===== src/rtl/wb_merge_unit_if.sv =====
// Producer-side result bus for wb_merge_unit: per-source valid/ready plus packed
// {rd, data, fmt, off} fields, flattened as NUM_SRC slices.
interface wb_merge_unit_if #(
  parameter int XLEN    = 32,
  parameter int NUM_SRC = 3
);
  localparam int OFF_W = $clog2(XLEN / 8);

  logic [NUM_SRC-1:0]       src_valid;
  logic [NUM_SRC-1:0]       src_ready;
  logic [NUM_SRC*5-1:0]     src_rd;
  logic [NUM_SRC*XLEN-1:0]  src_data;
  logic [NUM_SRC*3-1:0]     src_fmt;
  logic [NUM_SRC*OFF_W-1:0] src_off;

  modport master (
    output src_valid, src_rd, src_data, src_fmt, src_off,
    input  src_ready
  );

  modport slave (
    input  src_valid, src_rd, src_data, src_fmt, src_off,
    output src_ready
  );
endinterface


===== src/rtl/wb_merge_unit.sv =====
// Writeback merge: per-source FIFOs drained round-robin onto the single regfile
// write port, with load byte/half/word extraction and x0 write suppression.
module wb_merge_unit #(
  parameter int XLEN       = 32,
  parameter int NUM_SRC    = 3,
  parameter int FIFO_DEPTH = 4
) (
  input  logic             clk,
  input  logic             rst,
  input  logic             flush,
  input  logic             load_buffers,
  wb_merge_unit_if.slave   src,
  output logic [XLEN-1:0]  regfile_in,
  output logic [4:0]       dest,
  output logic             load_regfile,
  output logic             busy
);
  localparam int OFF_W = $clog2(XLEN / 8);
  localparam int AW    = $clog2(FIFO_DEPTH);
  localparam int PW    = AW + 1;
  localparam int RRW   = (NUM_SRC > 1) ? $clog2(NUM_SRC) : 1;
  localparam int SHW   = OFF_W + 3;

  typedef enum logic [2:0] {
    FMT_RAW  = 3'd0,
    FMT_LB   = 3'd1,
    FMT_LBU  = 3'd2,
    FMT_LH   = 3'd3,
    FMT_LHU  = 3'd4,
    FMT_LW   = 3'd5,
    FMT_LWU  = 3'd6,
    FMT_RAW7 = 3'd7
  } fmt_e;

  logic [4:0]       rd_mem   [NUM_SRC][FIFO_DEPTH];
  logic [XLEN-1:0]  data_mem [NUM_SRC][FIFO_DEPTH];
  fmt_e             fmt_mem  [NUM_SRC][FIFO_DEPTH];
  logic [OFF_W-1:0] off_mem  [NUM_SRC][FIFO_DEPTH];

  logic [PW-1:0]      wr_ptr [NUM_SRC];
  logic [PW-1:0]      rd_ptr [NUM_SRC];
  logic [NUM_SRC-1:0] empty;
  logic [NUM_SRC-1:0] full;
  logic [NUM_SRC-1:0] push;

  logic [RRW-1:0] rr_ptr;
  logic [RRW-1:0] win;
  logic [RRW-1:0] rr_next;
  logic           found;
  logic           pop;
  int unsigned    idx;

  logic [4:0]       h_rd;
  logic [XLEN-1:0]  h_data;
  fmt_e             h_fmt;
  logic [OFF_W-1:0] h_off;
  logic [SHW-1:0]   sh_b;
  logic [SHW-1:0]   sh_h;
  logic [SHW-1:0]   sh_w;
  logic [7:0]       b8;
  logic [15:0]      h16;
  logic [31:0]      w32;
  logic [XLEN-1:0]  ext;

  // Full/empty from the extra pointer MSB; ready uses registered state only.
  always_comb begin
    empty         = '0;
    full          = '0;
    push          = '0;
    src.src_ready = '0;
    for (int unsigned i = 0; i < NUM_SRC; i++) begin
      empty[i]         = (wr_ptr[i] == rd_ptr[i]);
      full[i]          = (wr_ptr[i][PW-1] != rd_ptr[i][PW-1]) &&
                         (wr_ptr[i][AW-1:0] == rd_ptr[i][AW-1:0]);
      src.src_ready[i] = ~full[i];
      push[i]          = src.src_valid[i] && ~full[i] && !rst && !flush;
    end
  end

  always_comb begin
    found = 1'b0;
    win   = '0;
    idx   = 0;
    for (int unsigned k = 0; k < NUM_SRC; k++) begin
      idx = (32'(rr_ptr) + k) % NUM_SRC;
      if (!found && !empty[idx]) begin
        found = 1'b1;
        win   = RRW'(idx);
      end
    end
    pop     = found && load_buffers && !flush && !rst;
    rr_next = (32'(win) == 32'(NUM_SRC - 1)) ? '0 : win + 1'b1;
  end

  // Alignment masks drop the misaligned low offset bits for half/word lanes.
  always_comb begin
    h_rd   = rd_mem[win][rd_ptr[win][AW-1:0]];
    h_data = data_mem[win][rd_ptr[win][AW-1:0]];
    h_fmt  = fmt_mem[win][rd_ptr[win][AW-1:0]];
    h_off  = off_mem[win][rd_ptr[win][AW-1:0]];
    sh_b   = {h_off, 3'b000};
    sh_h   = sh_b & ~SHW'(15);
    sh_w   = sh_b & ~SHW'(31);
    b8     = 8'(h_data >> sh_b);
    h16    = 16'(h_data >> sh_h);
    w32    = 32'(h_data >> sh_w);
    ext    = h_data;
    case (h_fmt)
      FMT_LB:  ext = XLEN'($signed(b8));
      FMT_LBU: ext = XLEN'(b8);
      FMT_LH:  ext = XLEN'($signed(h16));
      FMT_LHU: ext = XLEN'(h16);
      FMT_LW:  ext = XLEN'($signed(w32));
      FMT_LWU: ext = XLEN'(w32);
      default: ext = h_data;
    endcase
  end

  always_ff @(posedge clk) begin
    for (int unsigned i = 0; i < NUM_SRC; i++) begin
      if (push[i]) begin
        rd_mem[i][wr_ptr[i][AW-1:0]]   <= src.src_rd[i*5 +: 5];
        data_mem[i][wr_ptr[i][AW-1:0]] <= src.src_data[i*XLEN +: XLEN];
        fmt_mem[i][wr_ptr[i][AW-1:0]]  <= fmt_e'(src.src_fmt[i*3 +: 3]);
        off_mem[i][wr_ptr[i][AW-1:0]]  <= src.src_off[i*OFF_W +: OFF_W];
      end
    end
  end

  // Flush shares the reset path except that the arbitration pointer survives.
  always_ff @(posedge clk) begin
    if (rst || flush) begin
      for (int unsigned i = 0; i < NUM_SRC; i++) begin
        wr_ptr[i] <= '0;
        rd_ptr[i] <= '0;
      end
      regfile_in   <= '0;
      dest         <= '0;
      load_regfile <= 1'b0;
      if (rst) rr_ptr <= '0;
    end else begin
      for (int unsigned i = 0; i < NUM_SRC; i++) begin
        if (push[i]) wr_ptr[i] <= wr_ptr[i] + 1'b1;
      end
      if (pop) begin
        rd_ptr[win]  <= rd_ptr[win] + 1'b1;
        rr_ptr       <= rr_next;
        dest         <= h_rd;
        regfile_in   <= (h_rd != 5'd0) ? ext : '0;
        load_regfile <= (h_rd != 5'd0);
      end else begin
        load_regfile <= 1'b0;
      end
    end
  end

  assign busy = (|(~empty)) || load_regfile;

endmodule


===== src/flat_wrapper.sv =====
// flat-port wrapper written by rule: the top's interface ports become plain ports
module wb_merge_unit_flat 
#(
  parameter int XLEN       = 32,
  parameter int NUM_SRC    = 3,
  parameter int FIFO_DEPTH = 4
)
  (clk, rst, flush, load_buffers, regfile_in, dest, load_regfile, busy, src_src_valid, src_src_rd, src_src_data, src_src_fmt, src_src_off, src_src_ready);
  wb_merge_unit_if #(.XLEN(XLEN), .NUM_SRC(NUM_SRC)) src_i ();
  input  logic clk;
  input  logic rst;
  input  logic flush;
  input  logic load_buffers;
  output logic [XLEN-1:0] regfile_in;
  output logic [4:0] dest;
  output logic load_regfile;
  output logic busy;
  input wire logic [$bits(src_i.src_valid)-1:0] src_src_valid;
  input wire logic [$bits(src_i.src_rd)-1:0] src_src_rd;
  input wire logic [$bits(src_i.src_data)-1:0] src_src_data;
  input wire logic [$bits(src_i.src_fmt)-1:0] src_src_fmt;
  input wire logic [$bits(src_i.src_off)-1:0] src_src_off;
  output wire logic [$bits(src_i.src_ready)-1:0] src_src_ready;
  assign src_i.src_valid = src_src_valid;
  assign src_i.src_rd = src_src_rd;
  assign src_i.src_data = src_src_data;
  assign src_i.src_fmt = src_src_fmt;
  assign src_i.src_off = src_src_off;
  assign src_src_ready = src_i.src_ready;
  wb_merge_unit #(.XLEN(XLEN), .NUM_SRC(NUM_SRC), .FIFO_DEPTH(FIFO_DEPTH)) u_core (.clk(clk), .rst(rst), .flush(flush), .load_buffers(load_buffers), .src(src_i), .regfile_in(regfile_in), .dest(dest), .load_regfile(load_regfile), .busy(busy));
endmodule

===== config.mk =====
export PLATFORM = ihp-sg13g2
export DESIGN_NAME = wb_merge_unit_flat
export DESIGN_NICKNAME = d
export VERILOG_FILES = /design/src/rtl/wb_merge_unit_if.sv /design/src/rtl/wb_merge_unit.sv /design/src/flat_wrapper.sv
export SDC_FILE = /design/constraint.sdc
export NUM_CORES = 1
export LEC_CHECK = 0
export BUFFER_PORTS_ARGS = -buffer_cell sg13g2_buf_2
export CORE_MARGIN = 20
export CORE_UTILIZATION = 60
export DETAILED_ROUTE_END_ITERATION = 12
export MAX_ROUTING_LAYER = Metal4
export PLACE_DENSITY = 0.82
export SKIP_LAST_GASP = 1
export SLEW_MARGIN = 25
export SYNTH_ARGS = -nofsm -noshare
export SYNTH_HDL_FRONTEND = slang
export SYNTH_SLANG_ARGS = --single-unit

===== constraint.sdc =====
create_clock -name clk -period 5.8 [get_ports clk]
set_input_delay 1.74 -clock clk [delete_from_list [all_inputs] [get_ports clk]]
set_output_delay 1.74 -clock clk [all_outputs]
set_load 0.01 [all_outputs]

Word level (Yosys, flattened, before mapping)
Memories as Yosys holds them, arrays and structs flattened. Cells that the tools add are included.

Memories: 6. Input port bits: 133. RAM bits: 522. Flip-flop bits (word level): 40. Memory bits (read-only): 0. Bits in latches: 0. Output and inout port bits: 42.

Memories: u_core.data_mem (words 3, bits a word 128, read ports 1, clocked after Yosys merged registers in 0, write ports 3, line wb_merge_unit.sv:36) `logic [XLEN-1:0] data_mem [NUM_SRC][FIFO_DEPTH];`; u_core.rd_mem (words 3, bits a word 20, read ports 1, clocked after Yosys merged registers in 0, write ports 3, line wb_merge_unit.sv:35) `logic [4:0] rd_mem [NUM_SRC][FIFO_DEPTH];`; u_core.fmt_mem (words 3, bits a word 12, read ports 1, clocked after Yosys merged registers in 0, write ports 3, line wb_merge_unit.sv:37) `fmt_e fmt_mem [NUM_SRC][FIFO_DEPTH];`; u_core.off_mem (words 3, bits a word 8, read ports 1, clocked after Yosys merged registers in 0, write ports 3, line wb_merge_unit.sv:38) `logic [OFF_W-1:0] off_mem [NUM_SRC][FIFO_DEPTH];`; u_core.rd_ptr (words 3, bits a word 3, read ports 4, clocked after Yosys merged registers in 0, write ports 3, line wb_merge_unit.sv:41) `logic [PW-1:0] rd_ptr [NUM_SRC];`; u_core.wr_ptr (words 3, bits a word 3, read ports 3, clocked after Yosys merged registers in 0, write ports 3, line wb_merge_unit.sv:40) `logic [PW-1:0] wr_ptr [NUM_SRC];`.

Shift operators: 2. Div/mod/pow operators: 3. Order comparisons: 10. Multiply operators: 0. Bitwise logic cells: 12. Reduce and logical (&&, ||, !) cells: 33. Add/sub/neg operators: 7. Eq/ne operators: 15. Mux-type cells: 86.

Operator list (number): $mux W128 (3); $demux W32 S2 (3); $mux W32 (6); $pmux W32 S4 (1); $lt A32 B3 Y1 const B (3); $bmux W32 S2 (1); $mod A32 B2 Y32 const B (2); $mux W20 (3); $mux W12 (3); $mod A2 B2 Y32 const B (1); $shr A32 B5 Y16 (1); $shr A32 B5 Y8 (1); $demux W5 S2 (3); $mux W3 (9); $mux W2 (13); $mux W5 (5); $mux W8 (3); $mux W1 (21); $logic_and A1 B1 Y1 (20); $demux W3 S2 (3); $add A3 B1 Y3 const B (4); $demux W2 S2 (3); $ge A3 B3 Y1 const B (4); $not A2 Y3 (4); 26 further kinds (48).

Logic depth before layout (Yosys ltp)
Gate-level depths: netlist (run 1).

Depth after elaboration: 18. Mapped depth: 24. Gate-level depth less buffers: 13.

Worst setup path after synthesis (run 1)
No wires, ideal clock.

Kind: input -> register. Start: in rst. End: mem u_core.rd_mem[1][18] (netlist name). Buffers on the path: 4. Slack: 2.872 ns. Data arrival time: 2.806 ns. Stages on the path: 9. Cells stage by stage: nor2_1 buf_1 and2_1 buf_1 inv_1 nor3_1 buf_1 buf_1 mux2_1.

RTL lines: start, declared (line flat_wrapper.sv:11) `input logic rst;`; end, declared (line wb_merge_unit.sv:35).

==> flow_metrics.py, run 1 <==
metrics = {
    "placement": {
        "gp_congestion": 0.661,
        "hpwl_mm": 81.2,
        "port-buffer-count": 174,
    },
    "clock_network": {
        "root_buffer": "buf_16",
        "clkTransAtPathRegs_ns": 0.02,
        "postCtsResizedCells": 0,
        "cts_setup_buffers": 0,
        "cts_tree": "built",
        "clock_sinks": 562,
        "clockBufferDepth": 3,
        "cts-buffers-inserted": 88,
        "ctsHoldBuffers": 0,
        "clock_latency_ns": 0.33,
        "h-tree-depth": 4,
    },
    "critical_path": {
        "rrSetupSlack_ns": 1.85,
        "cp-endpoint": "u_core.regfile_in[14]$_SDFFE_PP0P_",
        "critPathTopFamily": "buffers and inverters",
        "crit_fanout": 8,
        "path_class": "reg2reg",
        "worst-path-stages": 17,
        "rr_endpoint": "u_core.regfile_in[14]$_SDFFE_PP0P_",
        "cp-end-kind": "flop",
        "ff2ff_path_depth": 17,
        "required_ns": 6.00,
        "cpMaxStageDelayCell": "buf_1",
        "critPathLaunchType": "flop",
        "cpMostUsedCell": "buf_1",
        "path_buf_inv": 7,
        "critPathArrivalTime_ns": 4.15,
        "startpoint": "u_core.wr_ptr[0][7]$_SDFFCE_PN0P_",
        "max_stage_delay_ns": 0.31,
        "cp_cell_sequence": "xor2_1, nor3_1, a221oi_1, buf_1, buf_1, buf_1, buf_1, buf_1, buf_1, buf_1, mux4_1, nand2_1, nand3_1, mux2_1, nor2b_1, a221oi_1, o21ai_1",
        "crit-reg2reg-launch": "u_core.wr_ptr[0][7]$_SDFFCE_PN0P_",
    },
    "drt": {
        "drc": 0,
        "wl_metal2_mm": 53.0,
        "drtPass1Iterations": 5,
        "wl_metal4_mm": 4.46,
        "viasPerCell": 6.41,
        "ant_nets": 0,
        "vias": 18400,
        "drtIter0Drc": 1152,
        "wl_metal3_mm": 48.1,
        "totalWireLength_mm": 106,
        "wire_per_inst_um": 36.8,
    },
    "layout": {
        "multi_input_area_um2": 19000,
        "fill_cells": 3164,
        "layout.nets": 2994,
        "diodes": 0,
        "layout_common_cells": "562 x dfrbpq_1, 562 x tiehi, 559 x mux2_1",
        "syn_to_final_growth_pct": 18.5,
        "regArea_um2": 27500,
        "drive_gt1_frac": 0.103,
    },
    "sta": {
        "drv_fanout": 1,
        "finalCritPeriodShare": 0.682,
        "slew_headroom": 0.698,
        "fmax_ghz": 0.253,
        "hold_viol": 0,
        "tns_ns": 0,
        "tightest_slew_ns": 0.756,
        "drv_slew": 0,
        "rsz0062_at_grt": "false",
        "finalSetupViolCount": 0,
        "layout_min_cycle_time_ns": 3.95,
        "finClkSkew_ns": 0.0108,
    },
    "die": {
        "core_area_um2": 79900,
        "fp.dieArea_um2": 106000,
        "die_height_um": 326,
        "io_pins": 175,
        "nWellTaps": 0,
        "die_x_um": 326,
        "rows": 74,
        "initial_utilization": 0.614,
    },
    "logic_synthesis": {
        "ys_warn_count": 6,
        "yosysUniqueCellTypes": 40,
        "netlist_area_um2": 49000,
        "synth_seq_cells": 562,
        "ys_seq_area_frac": 0.562,
        "synth_ff_type": "dfrbpq_1",
        "syn_area_per_cell_um2": 23.9,
        "synth_cells": 2048,
    },
    "global_routing": {
        "grt_pass1_vias": 19300,
        "grt_max_degree": 17,
        "track_usage": 0.176,
        "grt_pass1_wl_mm": 156,
        "grt_overflow_total": 0,
        "grt_antenna_before_repair": 0,
    },
    "power_and_ir_drop": {
        "power.total_mw": 10.8,
        "irDropWorstVdd_mv": 6.01,
        "p_per_area_nw_per_um2": 187,
        "power.leakage_nw": 1810,
    },
    "run_status": {
        "outcome": "finished, violations left",
        "violations": "max-fanout violations",
    },
    "min_path": {
        "hold_path_class": "reg2reg",
    },
    "flow_run": {
        "maxCapViolCount": 0,
    },
}
-- how the worst min path moves through the flow --
stage | from | to | slack (ns) | cells past startpoint
2_1_floorplan | u_core.off_mem[0][7]$_DFFE_PP_ | u_core.off_mem[0][7]$_DFFE_PP_ | 0.28 | 2
3_3_place_gp | u_core.dest[3]$_SDFFE_PP0P_ | u_core.dest[3]$_SDFFE_PP0P_ | 0.29 | 2
3_5_place_dp | u_core.dest[4]$_SDFFE_PP0P_ | u_core.dest[4]$_SDFFE_PP0P_ | 0.29 | 2
4_1_cts | u_core.dest[4]$_SDFFE_PP0P_ | u_core.dest[4]$_SDFFE_PP0P_ | 0.30 | 2
5_1_grt | u_core.off_mem[2][3]$_DFFE_PP_ | u_core.off_mem[2][3]$_DFFE_PP_ | 0.32 | 1
6_report | u_core.dest[1]$_SDFFE_PP0P_ | u_core.dest[1]$_SDFFE_PP0P_ | 0.30 | 2
-- where the power goes --
group,internal (mW),switching (mW)
clock,2.45,1.19
combinational,0.571,0.613
sequential,5.84,0.184
-- sequential cells by signal (all words and copies together), names as in the netlist --
name / count
u_core.fmt_mem: 36
u_core.dest: 5
u_core.regfile_in: 32
u_core.load_regfile: 1
u_core.off_mem: 24
u_core.rr_ptr: 2
u_core.wr_ptr: 9
u_core.rd_mem: 60
u_core.rd_ptr: 9
u_core.data_mem: 384
-- cells in the mapped netlist, types with 8 or more instances --
cell / number / share of area
dfrbpq_1: 562 / 0.56
mux2_1: 559 / 0.21
nand2_1: 154 / 0.023
buf_1: 87 / 0.013
nand3_1: 81 / 0.015
mux4_1: 66 / 0.051
a22oi_1: 63 / 0.014
a221oi_1: 49 / 0.015
nor2_1: 49 / 0.0073
a21oi_1: 46 / 0.0085
buf_4: 39 / 0.012
o21ai_1: 39 / 0.0072
buf_2: 29 / 0.0054
buf_8: 29 / 0.014
and2_1: 27 / 0.0050
a21o_1: 19 / 0.0049
inv_1: 16 / 0.0018
xor2_1: 16 / 0.0047
nor3_1: 15 / 0.0028
nand2b_1: 11 / 0.0020
nor2b_1: 11 / 0.0020
nand4_1: 9 / 0.0020
xnor2_1: 9 / 0.0027
or3_1: 8 / 0.0021
-- routing by layer --
metal	part of all wire	global-route usage	up-vias
Metal3	0.46	0.210	647
Metal2	0.50	0.304	8720
Metal4	0.042	0.00574	0
Metal5	0	-	-
Metal1	-	-	9022
-- cell type report --
class,count,share of cell area
timing repair buffer,350,0.0492
tie,562,0.0702
multi-input combinational,1279,0.328
sequential,562,0.474
clock buffer,98,0.0766
inverter,18,0.00212
-- metrics by stage --
stage / hold WS (ns) / utilization / setup slack [ns] / instances / cell area [um^2]
final: 0.296 / 0.727 / 1.85 / 2869 / 58100
after global routing: 0.321 / 0.727 / 1.61 / 2869 / 58100
after CTS: 0.301 / 0.727 / 1.97 / 2869 / 58100
after detailed placement: 0.293 / 0.671 / 1.95 / 2771 / 53600
after global placement: 0.293 / 0.671 / 2.00 / 2771 / 53600
after floorplan: 0.279 / - / 2.87 / 2609 / 53100
-- worst register-to-register path, stage delays in order, from the launching register on --
cell and delay, ns:
dfrbpq_1 0.27, xor2_1 0.30, nor3_1 0.15, a221oi_1 0.19, buf_1 0.25, buf_1 0.24
buf_1 0.22, buf_1 0.25, buf_1 0.28, buf_1 0.30, buf_1 0.31, mux4_1 0.30
nand2_1 0.05, nand3_1 0.18, mux2_1 0.19, nor2b_1 0.09, a221oi_1 0.16, o21ai_1 0.09
-- kinds of logic (layout without fill, tap and decap cells) --
family | after synthesis | count (layout) | synth area share
buffers and inverters | 206 | 466 | 0.0500
multiplexers | 625 | 625 | 0.258
flip-flops | 562 | 562 | 0.562
AO/OA/AOI/OAI | 221 | 221 | 0.0506
XOR/XNOR | 25 | 25 | 0.00740
AND/OR/NAND/NOR | 408 | 408 | 0.0719
other | 1 | 562 | 0.000148
(Power assumes the default switching activity.)
==> run 2, diff against run 1 <==
CORE_UTILIZATION = 54   (was 60)
PLACE_DENSITY = 0.78   (was 0.82)
clock period = 3.3 ns   (was 5.8 ns; I/O delays follow)
==> flow_metrics.py, run 2 (synthesis gave the netlist of run 1 again) <==
metrics = {
    "layout": {
        "fin_util": 0.662,
        "layout_common_cells": "562 x dfrbpq_1, 562 x tiehi, 559 x mux2_1",
        "multi_input_area_um2": 19000,
        "regArea_um2": 27500,
        "layout.nets": 3063,
        "diodes": 0,
        "drive_gt1_frac": 0.119,
        "stdcell_count": 2938,
        "syn_to_final_growth_pct": 19.9,
        "largest_register_ffs": 384,
        "fill_cells": 3877,
    },
    "global_routing": {
        "track_usage": 0.165,
        "grt_max_degree": 17,
        "grt_antenna_before_repair": 0,
        "grt_pass1_wl_mm": 159,
        "grt_pass1_vias": 19600,
        "grt_overflow_total": 0,
    },
    "power_and_ir_drop": {
        "p_comb_frac": 0.113,
        "power.leakage_nw": 2310,
        "swShare": 0.185,
        "seq_power_share": 0.552,
        "power.switching_mw": 3.55,
        "power.total_mw": 19.2,
        "power_frac_clock": 0.335,
        "p_per_area_nw_per_um2": 326,
        "irDropWorstVdd_mv": 5.22,
        "power.internal_mw": 15.6,
    },
    "die": {
        "die_height_um": 341,
        "rows": 78,
        "fp.dieArea_um2": 116000,
        "initial_utilization": 0.552,
        "die_x_um": 341,
        "io_pins": 175,
        "nWellTaps": 0,
        "core_area_um2": 88700,
    },
    "critical_path": {
        "required_ns": 3.51,
        "crit_fanout": 8,
        "critPathLaunchType": "flop",
        "rrSetupSlack_ns": 0.11,
        "critPathArrivalTime_ns": 3.40,
        "path_class": "reg2reg",
        "cp-end-kind": "flop",
    },
    "sta": {
        "tightest_slew_ns": 0.646,
        "fmax_ghz": 0.314,
        "tns_ns": 0,
        "drv_slew": 0,
        "finalSetupViolCount": 0,
        "finClkSkew_ns": 0.0147,
        "finalCritPeriodShare": 0.967,
        "drv_fanout": 1,
        "layout_min_cycle_time_ns": 3.19,
        "hold_viol": 0,
        "slew_headroom": 0.742,
    },
    "clock_network": {
        "clock_latency_ns": 0.34,
        "clockBufferDepth": 3,
        "clock_sinks": 562,
        "cts-buffers-inserted": 88,
        "cts_tree": "built",
        "root_buffer": "buf_16",
        "ctsHoldBuffers": 0,
        "h-tree-depth": 4,
        "clkTransAtPathRegs_ns": 0.03,
    },
    "placement": {
        "hpwl_mm": 84.4,
        "gp_congestion": 0.646,
        "port-buffer-count": 174,
        "dp_cells": 2822,
    },
    "drt": {
        "wl_metal3_mm": 49.9,
        "wl_metal4_mm": 3.83,
        "drtIter0Drc": 1075,
        "totalWireLength_mm": 109,
        "vias": 18500,
        "wire_per_inst_um": 37.0,
        "wl_metal2_mm": 54.9,
        "drtPass1Iterations": 7,
        "ant_nets": 0,
        "drc": 0,
        "viasPerCell": 6.28,
    },
    "run_status": {
        "outcome": "finished, violations left",
        "violations": "max-fanout violations",
    },
    "flow_run": {
        "maxCapViolCount": 0,
    },
    "min_path": {
        "hold_path_class": "reg2reg",
    },
}
run 2: cell count changes in the layout (fill, tap and decap cells not counted):
cell and delta:
buf_1 +15, buf_2 +42, buf_4 +6, buf_8 +6, nand2_1 -1, nand2_2 +1
run 2: path summary, 6_finish.rpt:
path,start,end,cells after the start
worst min register to register,u_core.dest[1]$_SDFFE_PP0P_,u_core.dest[1]$_SDFFE_PP0P_,2
worst min-delay path,u_core.dest[1]$_SDFFE_PP0P_,u_core.dest[1]$_SDFFE_PP0P_,2
worst max-delay path,u_core.wr_ptr[0][0]$_SDFFCE_PN0P_,u_core.regfile_in[6]$_SDFFE_PP0P_,14
worst max register to register,u_core.wr_ptr[0][0]$_SDFFCE_PN0P_,u_core.regfile_in[6]$_SDFFE_PP0P_,14
run 2: stage by stage:
stage | instance area (um^2) | hold WS [ns] | worst slack, ns
2_1_floorplan | 53100 | 0.279 | 0.775
3_3_place_gp | 54100 | 0.290 | 0.0643
3_5_place_dp | 54100 | 0.294 | 0.0840
4_1_cts | 58600 | 0.300 | 0.0455
5_1_grt | 58800 | 0.323 | -0.0314
6_report | 58800 | 0.299 | 0.110
run 2: per-layer routing:
| metal | up-vias | global-route usage | share of wire |
|---|---|---|---|
| Metal1 | 9160 | - | - |
| Metal2 | 8770 | 0.284 | 0.51 |
| Metal3 | 531 | 0.200 | 0.46 |
| Metal4 | 0 | 0.00348 | 0.035 |
| Metal5 | - | - | 0 |
run 2: timing repair:
action / CTS / global route
gates resized for setup: 1 / 17
setup buffers: 0 / 18
pin swaps: 0 / 7
setup endpoints to repair: 2 / 32
run 2: cell type report:
| class | instances | share of cell area |
|---|---|---|
| multi-input cells | 1279 | 0.324 |
| flip-flops and latches | 562 | 0.468 |
| clock buffers | 98 | 0.0756 |
| inverters | 18 | 0.00210 |
| tie cells | 562 | 0.0694 |
| repair buffers | 419 | 0.0608 |
run 2: worst max-delay path, cell delays in order, from the launching register on:
cell and delay [ns]:
dfrbpq_1 0.28, xor2_1 0.19, or3_1 0.15, buf_1 0.18, a22oi_1 0.23, a22oi_1 0.21, nand2_2 0.18, buf_2 0.19
buf_1 0.16, a221oi_1 0.13, or3_1 0.16, nand4_1 0.39, mux2_1 0.25, a221oi_1 0.23, a21oi_1 0.11
run 2: power by group through the flow:
stage,Combinational (mW),Clock (mW),Sequential [mW]
finish,2.17,6.43,10.6
global route,2.33,6.67,10.6
CTS,2.08,6.43,10.6
detailed placement,2.06,0,10.7
global placement,2.01,0,10.6
floorplan,1.61,0,10.5
==> run 3, diff against run 2 <==
CORE_ASPECT_RATIO = 0.5   (was default)
==> flow_metrics.py, run 3 (synthesis gave the netlist of run 1 again) <==
metrics = {
    "drt": {
        "viasPerCell": 6.23,
        "drtPass1Iterations": 7,
        "drtIter0Drc": 1066,
        "wire_per_inst_um": 36.0,
        "totalWireLength_mm": 105,
        "vias": 18200,
        "ant_nets": 0,
        "drc": 0,
    },
    "global_routing": {
        "grt_antenna_before_repair": 0,
        "track_usage": 0.156,
        "grt_overflow_total": 0,
        "grt_pass1_vias": 19400,
        "grt_max_degree": 17,
        "grt_pass1_wl_mm": 155,
    },
    "sta": {
        "hold_slack_ns": 0.299,
        "tns_ns": 0,
        "layout_min_cycle_time_ns": 3.14,
        "rsz0062_at_grt": "false",
        "hold_viol": 0,
        "drv_slew": 0,
        "slew_headroom": 0.750,
        "finalCritPeriodShare": 0.952,
        "drv_fanout": 1,
        "finClkSkew_ns": 0.00905,
        "layout_setup_ws_ns": 0.160,
        "tightest_slew_ns": 0.627,
        "fmax_ghz": 0.318,
        "finalSetupViolCount": 0,
    },
    "die": {
        "die_x_um": 466,
        "fp.dieArea_um2": 118000,
        "io_pins": 175,
        "initial_utilization": 0.554,
        "die_height_um": 253,
        "rows": 55,
        "nWellTaps": 0,
        "core_area_um2": 88500,
    },
    "power_and_ir_drop": {
        "power.internal_mw": 15.6,
        "power.leakage_nw": 2300,
        "p_comb_frac": 0.111,
        "power_frac_clock": 0.336,
        "seq_power_share": 0.554,
        "swShare": 0.183,
        "p_per_area_nw_per_um2": 326,
        "power.switching_mw": 3.50,
        "irDropWorstVdd_mv": 5.33,
    },
    "critical_path": {
        "cpMaxStageDelayCell": "a221oi_1",
        "required_ns": 3.49,
        "max_stage_delay_ns": 0.29,
        "cp_cell_sequence": "xor2_1, or3_1, buf_1, a22oi_1, nand2_1, nor2_2, mux2_1, a221oi_1, nor2_1, mux4_1, or2_1, nand4_1, buf_1, buf_1, nand3_1",
        "critPathArrivalTime_ns": 3.33,
        "crit_fanout": 8,
        "path_class": "reg2reg",
        "critPathTopFamily": "simple AND/OR/NAND/NOR gates",
        "cpMostUsedCell": "buf_1",
        "critPathLaunchType": "flop",
        "path_buf_inv": 3,
        "cp-end-kind": "flop",
    },
    "flow_run": {
        "maxCapViolCount": 0,
    },
    "layout": {
        "diodes": 0,
        "regArea_um2": 27500,
        "layout.nets": 3052,
        "largest_register_ffs": 384,
        "layout_common_cells": "562 x dfrbpq_1, 562 x tiehi, 559 x mux2_1",
        "syn_to_final_growth_pct": 19.7,
        "fill_cells": 3883,
        "drive_gt1_frac": 0.119,
        "multi_input_area_um2": 19000,
    },
    "clock_network": {
        "clock_latency_ns": 0.33,
        "h-tree-depth": 4,
        "cts-buffers-inserted": 88,
        "clock_sinks": 562,
        "ctsHoldBuffers": 0,
        "root_buffer": "buf_16",
        "clockBufferDepth": 3,
        "clkTransAtPathRegs_ns": 0.03,
        "cts_tree": "built",
    },
    "placement": {
        "hpwl_mm": 81.6,
        "dp_slack_ns": 0.177,
        "gp_congestion": 0.620,
        "port-buffer-count": 174,
    },
    "run_status": {
        "outcome": "finished, violations left",
        "violations": "max-fanout violations",
    },
    "min_path": {
        "hold_path_class": "reg2reg",
    },
}
-- run 3: cell count changes in the layout (fill, tap and decap cells not counted), moves of 3 or more --
cell / before / now
buf_2: 217 / 211
buf_1: 190 / 186
buf_8: 6 / 2
buf_4: 6 / 9
-- run 3: final timing paths --
kind                                      from                            endpoint  slack, ns  cells after the start
max reg2reg  u_core.wr_ptr[0][0]$_SDFFCE_PN0P_  u_core.regfile_in[27]$_SDFFE_PP0P_       0.16                     15
min                u_core.dest[2]$_SDFFE_PP0P_         u_core.dest[2]$_SDFFE_PP0P_       0.30                      2
min reg2reg        u_core.dest[2]$_SDFFE_PP0P_         u_core.dest[2]$_SDFFE_PP0P_       0.30                      2
max          u_core.wr_ptr[0][0]$_SDFFCE_PN0P_  u_core.regfile_in[27]$_SDFFE_PP0P_       0.16                     15
-- run 3: final cells by class --
type / instances / area share
sequential: 562 / 0.469
multi-input combinational: 1279 / 0.325
clock buffer: 98 / 0.0758
tie: 562 / 0.0695
timing repair buffer: 408 / 0.0587
inverter: 18 / 0.00210
-- run 3: per-stage QoR --
stage          instance area (um^2)  utilization  cells  total power [mW]
4_1_cts                       58600        0.662   2919              19.1
5_1_grt                       58700        0.663   2927              19.6
6_report                      58700        0.663   2927              19.1
2_1_floorplan                 53100            -   2609              12.1
3_3_place_gp                  54100        0.611   2821              12.6
3_5_place_dp                  54100        0.611   2821              12.7
-- run 3: power by group through the flow --
stage	registers [mW]	clock network, mW	logic (mW)
final	10.6	6.42	2.11
after global routing	10.6	6.68	2.28
after CTS	10.6	6.43	2.05
after detailed placement	10.6	0	2.02
after global placement	10.6	0	1.99
after floorplan	10.5	0	1.61
-- run 3: worst reg2reg max path: cells and delay by family (launching register included) --
kind                   cells  stage delay, ns
AO/OA/AOI/OAI              2            0.43
flip-flops                 1            0.27
multiplexers               2            0.47
buffers and inverters      3            0.51
XOR/XNOR                   1            0.13
AND/OR/NAND/NOR            7            1.23
-- run 3: metal layers --
layer / routed length [um] / vias up / GRT usage
Metal3: 47600 / 500 / 0.187
Metal5: 0 / - / -
Metal2: 53800 / 8591 / 0.269
Metal1: - / 9142 / -
Metal4: 3990 / 0 / 0.00478
-- run 3: what timing repair did --
item                                   in CTS  in global routing
setup buffers                               0                  8
setup endpoints to repair                   0                 24
gates resized for setup                     0                 11
endpoints found under the hold margin       0                  0
